===== src/rtl/img_rsz_blk_sched.sv =====
// ----------------------------------------------------------------------------
// img_rsz_blk_sched
// Block scheduler for the image resizer. Dispatches resized-block jobs (X,Y)
// in raster order under an in-flight credit limit, keeps the per-block
// executed scoreboard read by the forwarder, clears it on forwarder flushes
// and pulses frame-done once every block is computed and forwarded.
//
// Ports
//   i_Clk, i_Reset            clock / synchronous active-high reset
//   i_FrmStartVld/o_FrmStartRdy  frame start handshake (ready only in IDLE)
//   o_JobVld/i_JobRdy         job handshake to the compute engine
//   o_JobPosX/o_JobPosY       job block coordinates
//   i_DoneVld, i_DonePosX/Y   one-cycle completion pulse with block coords
//   o_BlkIsExec[y][x]         executed scoreboard
//   i_FlushVld, i_FlushBlkXMsk/YMsk  scoreboard clear (X mask & Y mask)
//   o_FrmDone                 one-cycle end-of-frame pulse
//   o_Busy                    high whenever not IDLE
//   o_ErrDupDone              sticky bad-completion flag
// ----------------------------------------------------------------------------
module img_rsz_blk_sched #(
    parameter int unsigned RSZ_IMG_WIDTH_SIZE   = 4,
    parameter int unsigned RSZ_IMG_HEIGHT_SIZE  = 4,
    parameter int unsigned RSZ_IMG_WIDTH_IDX_W  = $clog2(RSZ_IMG_WIDTH_SIZE),
    parameter int unsigned RSZ_IMG_HEIGHT_IDX_W = $clog2(RSZ_IMG_HEIGHT_SIZE),
    parameter int unsigned MAX_INFLIGHT         = 2
) (
    input  logic                            i_Clk,
    input  logic                            i_Reset,
    input  logic                            i_FrmStartVld,
    output logic                            o_FrmStartRdy,
    output logic                            o_JobVld,
    input  logic                            i_JobRdy,
    output logic [RSZ_IMG_WIDTH_IDX_W-1:0]  o_JobPosX,
    output logic [RSZ_IMG_HEIGHT_IDX_W-1:0] o_JobPosY,
    input  logic                            i_DoneVld,
    input  logic [RSZ_IMG_WIDTH_IDX_W-1:0]  i_DonePosX,
    input  logic [RSZ_IMG_HEIGHT_IDX_W-1:0] i_DonePosY,
    output logic [RSZ_IMG_WIDTH_SIZE-1:0]   o_BlkIsExec [RSZ_IMG_HEIGHT_SIZE-1:0],
    input  logic [RSZ_IMG_WIDTH_SIZE-1:0]   i_FlushBlkXMsk,
    input  logic [RSZ_IMG_HEIGHT_SIZE-1:0]  i_FlushBlkYMsk,
    input  logic                            i_FlushVld,
    output logic                            o_FrmDone,
    output logic                            o_Busy,
    output logic                            o_ErrDupDone
);

    localparam int unsigned W      = RSZ_IMG_WIDTH_SIZE;
    localparam int unsigned H      = RSZ_IMG_HEIGHT_SIZE;
    localparam int unsigned XW     = RSZ_IMG_WIDTH_IDX_W;
    localparam int unsigned YW     = RSZ_IMG_HEIGHT_IDX_W;
    localparam int unsigned IFL_W  = $clog2(MAX_INFLIGHT + 1);
    localparam int unsigned BLK_N  = W * H;
    localparam int unsigned DCNT_W = $clog2(BLK_N + 1);

    typedef enum logic [1:0] {
        S_IDLE     = 2'd0,
        S_DISPATCH = 2'd1,
        S_DRAIN    = 2'd2,
        S_DONE     = 2'd3
    } state_t;

    state_t              r_state;
    state_t              w_state_nxt;
    logic [XW-1:0]       r_scan_x;
    logic [YW-1:0]       r_scan_y;
    logic [IFL_W-1:0]    r_inflight;
    logic [IFL_W-1:0]    w_inflight_nxt;
    logic [DCNT_W-1:0]   r_done_cnt;
    logic [W-1:0]        r_blk     [H-1:0];
    logic [W-1:0]        w_blk_nxt [H-1:0];
    logic                r_job_vld;
    logic                r_frm_start_rdy;
    logic                r_frm_done;
    logic                r_busy;
    logic                r_err;

    logic                w_job_vld_nxt;
    logic                w_frm_start_rdy_nxt;
    logic                w_frm_done_nxt;
    logic                w_busy_nxt;
    logic                w_hs;
    logic                w_start;
    logic                w_last_x;
    logic                w_last_blk;
    logic                w_done_in_rng;
    logic                w_done_hit;
    logic                w_done_ok;
    logic                w_done_err;
    logic                w_any_blk;
    logic                w_drain_exit;

    // Handshakes and raster-scan end detection
    assign w_hs       = r_job_vld & i_JobRdy;
    assign w_start    = (r_state == S_IDLE) & i_FrmStartVld;
    assign w_last_x   = (r_scan_x == XW'(W - 1));
    assign w_last_blk = w_last_x & (r_scan_y == YW'(H - 1));

    // Completion qualification: in range, credit outstanding, entry not yet set
    assign w_done_in_rng = (32'(i_DonePosX) < W) && (32'(i_DonePosY) < H);
    assign w_done_hit    = w_done_in_rng ? r_blk[i_DonePosY][i_DonePosX] : 1'b0;
    assign w_done_ok     = i_DoneVld & w_done_in_rng & (r_inflight != '0) & ~w_done_hit;
    assign w_done_err    = i_DoneVld & ~w_done_ok;

    // Credit counter next value; simultaneous issue and return cancel
    always_comb begin
        w_inflight_nxt = r_inflight;
        if (w_hs && !w_done_ok) begin
            w_inflight_nxt = r_inflight + IFL_W'(1);
        end else if (!w_hs && w_done_ok) begin
            w_inflight_nxt = r_inflight - IFL_W'(1);
        end
    end

    // Scoreboard next value: flush clears from prior state, a same-cycle set wins
    always_comb begin
        w_any_blk = 1'b0;
        for (int y = 0; y < int'(H); y++) begin
            for (int x = 0; x < int'(W); x++) begin
                w_blk_nxt[y][x] = r_blk[y][x];
                if (i_FlushVld && i_FlushBlkYMsk[y] && i_FlushBlkXMsk[x]) begin
                    w_blk_nxt[y][x] = 1'b0;
                end
                if (w_done_ok && (i_DonePosY == YW'(y)) && (i_DonePosX == XW'(x))) begin
                    w_blk_nxt[y][x] = 1'b1;
                end
                w_any_blk = w_any_blk | r_blk[y][x];
            end
        end
    end

    assign w_drain_exit = (r_done_cnt == DCNT_W'(BLK_N)) && (r_inflight == '0) && !w_any_blk;

    // FSM state register
    always_ff @(posedge i_Clk) begin
        if (i_Reset) begin
            r_state <= S_IDLE;
        end else begin
            r_state <= w_state_nxt;
        end
    end

    // FSM next-state logic
    always_comb begin
        w_state_nxt = r_state;
        unique case (r_state)
            S_IDLE:     if (i_FrmStartVld)        w_state_nxt = S_DISPATCH;
            S_DISPATCH: if (w_hs && w_last_blk)   w_state_nxt = S_DRAIN;
            S_DRAIN:    if (w_drain_exit)         w_state_nxt = S_DONE;
            S_DONE:                               w_state_nxt = S_IDLE;
            default:                              w_state_nxt = S_IDLE;
        endcase
    end

    // FSM outputs, computed from the next state so they can be registered
    always_comb begin
        w_job_vld_nxt       = 1'b0;
        w_frm_start_rdy_nxt = 1'b0;
        w_frm_done_nxt      = 1'b0;
        w_busy_nxt          = 1'b1;
        unique case (w_state_nxt)
            S_IDLE: begin
                w_frm_start_rdy_nxt = 1'b1;
                w_busy_nxt          = 1'b0;
            end
            S_DISPATCH: w_job_vld_nxt  = (w_inflight_nxt < IFL_W'(MAX_INFLIGHT));
            S_DONE:     w_frm_done_nxt = 1'b1;
            default: ;
        endcase
    end

    // Output registers
    always_ff @(posedge i_Clk) begin
        if (i_Reset) begin
            r_job_vld       <= 1'b0;
            r_frm_start_rdy <= 1'b1;
            r_frm_done      <= 1'b0;
            r_busy          <= 1'b0;
            r_err           <= 1'b0;
        end else begin
            r_job_vld       <= w_job_vld_nxt;
            r_frm_start_rdy <= w_frm_start_rdy_nxt;
            r_frm_done      <= w_frm_done_nxt;
            r_busy          <= w_busy_nxt;
            r_err           <= r_err | w_done_err;
        end
    end

    // Raster scan, credit, completion count and scoreboard
    always_ff @(posedge i_Clk) begin
        if (i_Reset) begin
            r_scan_x   <= '0;
            r_scan_y   <= '0;
            r_inflight <= '0;
            r_done_cnt <= '0;
            r_blk      <= '{default: '0};
        end else begin
            r_inflight <= w_inflight_nxt;
            r_blk      <= w_blk_nxt;
            if (w_start) begin
                r_scan_x   <= '0;
                r_scan_y   <= '0;
                r_done_cnt <= '0;
            end else begin
                if (w_hs) begin
                    if (w_last_x) begin
                        r_scan_x <= '0;
                        r_scan_y <= w_last_blk ? '0 : r_scan_y + YW'(1);
                    end else begin
                        r_scan_x <= r_scan_x + XW'(1);
                    end
                end
                // Saturates so stray completions cannot wrap the count
                if (i_DoneVld && (r_done_cnt != DCNT_W'(BLK_N))) begin
                    r_done_cnt <= r_done_cnt + DCNT_W'(1);
                end
            end
        end
    end

    assign o_FrmStartRdy = r_frm_start_rdy;
    assign o_JobVld      = r_job_vld;
    assign o_JobPosX     = r_scan_x;
    assign o_JobPosY     = r_scan_y;
    assign o_BlkIsExec   = r_blk;
    assign o_FrmDone     = r_frm_done;
    assign o_Busy        = r_busy;
    assign o_ErrDupDone  = r_err;

endmodule


===== config.mk =====
export PLATFORM = asap7
export DESIGN_NAME = img_rsz_blk_sched
export DESIGN_NICKNAME = d
export VERILOG_FILES = /design/src/rtl/img_rsz_blk_sched.sv
export SDC_FILE = /design/constraint.sdc
export NUM_CORES = 1
export LEC_CHECK = 0
export BUFFER_PORTS_ARGS = -buffer_cell BUFx3_ASAP7_75t_R
export CAP_MARGIN = 25
export CORE_UTILIZATION = 59
export CORNER = WC
export DETAILED_ROUTE_END_ITERATION = 10
export HOLD_SLACK_MARGIN = 6.0
export PLACE_DENSITY_LB_ADDON = 0.05
export SETUP_SLACK_MARGIN = 50.0
export SYNTH_ARGS = -nofsm -noshare
export SYNTH_HDL_FRONTEND = slang
export SYNTH_SLANG_ARGS = --single-unit

===== constraint.sdc =====
# times in ps, capacitances in fF
create_clock -name i_Clk -period 641 [get_ports i_Clk]
set_clock_uncertainty 15 [all_clocks]
set_input_delay 0 -clock i_Clk [delete_from_list [all_inputs] [get_ports i_Clk]]
set_output_delay 0 -clock i_Clk [all_outputs]
set_load 2 [all_outputs]

==> run_results.csv <==
group,metric,value,unit
outcome,status,"finished clean",
detailed_routing,via_count,2466,
detailed_routing,final_antenna_net_count,0,
detailed_routing,drc,0,
detailed_routing,first_iter_violations,59,
synth,synthesis.nets,248,
placement,gp_congestion,0.515,
critical_path,cp-end-kind,"flop",
critical_path,critPathMaxFanout,17,
layout,fin_area,37.2,um2
clocking,clk_latency,77,ps
placement,port_buffers,42,
pwr,power,109,uW
timing,max_slew.worst_pin.slew,150,ps
global_route,grt_pass1_wl,1020,um
timing,setup_violations,0,
floorplanning,die_x,8.83,um
synth,synth_xor_area_share,2.33,%
detailed_routing,wl_per_cell,1.60,um
timing,max-slew-margin-rel,53.1,%
detailed_routing,wirelength,621,um
synth,synth_compound_area_share,23.5,%
detailed_routing,wl_m3,341,um
critical_path,crit_arrival,566,ps
layout,layout.cells.most_common,"BUFx2",
global_route,grt_use_total,10.3,%
global_route,grt-ovfl-total,0,
clocking,cts_made_buffers,5,
timing,finalMaxSlewViolations,0,
placement,hpwl,414,um
synth,ys_warn_count,1,
floorplanning,die_h,8.83,um
synth,syn_area_per_cell,0.120,um2
timing,finalCriticalPeriod,525,ps
clocking,cts_tree,"built",
detailed_routing,wl_m2,189,um
layout,seq_area,9.91,um2
layout,drive_above_1_share,45.4,%
layout,diodes,0,
detailed_routing,dr.pass1.iters,4,
timing,post-route-period-util,81.9,%
critical_path,crit_required,682,ps
floorplanning,die_area,78.0,um2
synth,yosysSeqAreaShare,36.0,%
clocking,path_clk_slew,50,ps
layout,syn2layout_area_growth,34.9,%
min_path,min_path_type,"primary input to flop",
timing,fmax,1.91,GHz
placement,placed_area,31.8,um2
layout,final_cell_mix,"BUFx2 (72), BUFx3 (42), INVx1 (38)",
synth,synth_comb_area_leader,"simple AND/OR/NAND/NOR gates",
detailed_routing,viasPerCell,6.37,
critical_path,worst-setup-path-type,"flop to flop",
job,drv_cap,0,
critical_path,critPathLaunchType,"flop",
pwr,peakVddDrop,761,uV
floorplanning,core,45.9,um2
pwr,p_leak,532,nW
clocking,htree_num_levels,2,
pwr,power_density,2940,nW/um2
layout,fill_cells,215,
floorplanning,ioPinCount,43,
global_route,grt_pass1_vias,2360,
detailed_routing,wl_m4,67,um
clocking,cts_root_buf,"BUFx2",
layout,multiInputGateArea,15.0,um2
floorplanning,rows,25,
timing,setup_tns,0,ps
global_route,grt_max_degree,23,
synth,synth_fa_ha_area_share,0,%
synth,synthSimpleGateAreaFrac,28.6,%
synth,syn_area,27.6,um2
synth,synth_cells,230,
synth,ys_types,27,
layout,nNetsFinal,356,
timing,grt_setup_unrepaired,"false",
clocking,cts_num_sinks,34,
timing,hold_viol,0,
floorplanning,start_util,60.0,%
critical_path,regToRegSetupSlack,116,ps
synth,ys_seq_elements,34,
clocking,cts_buffer_depth,2,
## repair_timing
action	4_1_cts	5_1_grt
resized for setup	0	0
endpoints found under the hold margin	28	0
setup buffers	0	0
hold buffers	67	0
## stage by stage
step | hold slack (ps) | setup slack [ps] | std cells | utilization (%)
final | 12.8 | 116 | 387 | 80.9
after detailed placement | 36.0 | 176 | 314 | 69.2
after floorplan | 7.82 | 199 | 230 | -
after global placement | 35.6 | 179 | 314 | 69.2
after global routing | 10.9 | 107 | 387 | 80.9
after CTS | 8.88 | 127 | 387 | 80.9
## worst max-delay path, stage by stage (launching register included)
cell and delay (ps):
DFFHQNx1 107, NAND2x1 21, OA211x2 62, OA21x2 41
OR4x2 106, OR4x1 67, BUFx2 32, AOI21x1 16
BUFx2 35
## logic make-up (layout without fill, tap and decap cells)
group,after synthesis,after routing
and+or+nand+nor,84,84
AOI/OAI and AO/OA,61,61
buffers and inverters,47,154
DFF,34,34
xor gates and xnor gates,4,4
## synthesized netlist by cell type
cell type   n  area share (%)
BUFx2       3            0.79
OR4x1       7             2.6
AOI21x1    16             6.8
BUFx6f      1            0.53
AND3x1      9             2.9
AND5x1      3             1.3
OR5x1       2            0.85
AO221x1     1            0.53
OA211x2     9             3.8
OAI21x1     6             2.5
AO21x1     23             7.3
INVx1      38             6.0
OA21x2      5             1.9
AND4x1      4             1.5
OR3x1      14             4.4
NAND2x1    19             6.0
OR2x2       3            0.95
OR4x2       1            0.42
INVx3       1            0.26
BUFx3       3            0.95
AND5x2      1             1.1
BUFx12f     1            0.95
AND2x2     14             4.4
NOR2x1      7             2.2
XNOR2x2     4             2.3
DFFHQNx1   34              36
AOI221x1    1            0.74
## cell type report
cell class,instances,area share [%]
inverter,39,4.67
tap,50,3.92
timing repair buffer,109,23.0
sequential,34,26.7
clock buffer,6,1.29
multi-input combinational,149,40.4
## report_power, final
group	switching [mW]	total (mW)	internal [mW]
Combinational	0.0141	0.0300	0.0154
Clock	0.0153	0.0238	0.00847
Sequential	0.00242	0.0554	0.0529
Total	0.0319	0.109	0.0768
## sequential cells by signal (all words and copies together), names as in the netlist
| signal | count |
|---|---|
| r_state | 2 |
| r_done_cnt | 5 |
| r_inflight | 2 |
| o_Busy | 1 |
| o_ErrDupDone | 1 |
| o_FrmStartRdy | 1 |
| o_JobPosX | 2 |
| o_JobPosY | 2 |
| o_BlkIsExec | 16 |
| o_FrmDone | 1 |
| o_JobVld | 1 |
## layer usage
| layer | vias to the layer above | global-route usage (%) | share of wire, % |
|---|---|---|---|
| M2 | 1265 | 18.7 | 30 |
| M4 | 35 | 3.83 | 11 |
| M3 | 171 | 24.2 | 55 |
| M6 | 0 | 0 | 0 |
| M7 | - | 0 | 0 |
| M1 | 995 | - | - |
| M5 | 0 | 2.73 | 3.5 |
## final timing paths
path                                              startpoint                           end  depth (start not counted)
worst max-delay path            o_BlkIsExec[15]$_SDFFE_PP0P_   o_BlkIsExec[3]$_SDFFE_PP0P_                          8
worst min-delay path                           i_DonePosX[1]  o_BlkIsExec[12]$_SDFFE_PP0P_                          5
worst max register to register  o_BlkIsExec[15]$_SDFFE_PP0P_   o_BlkIsExec[3]$_SDFFE_PP0P_                          8
worst min register to register    r_done_cnt[3]$_SDFFE_PP0P_    r_done_cnt[3]$_SDFFE_PP0P_                          2
No activity file was read; power rests on OpenSTA's default activity.
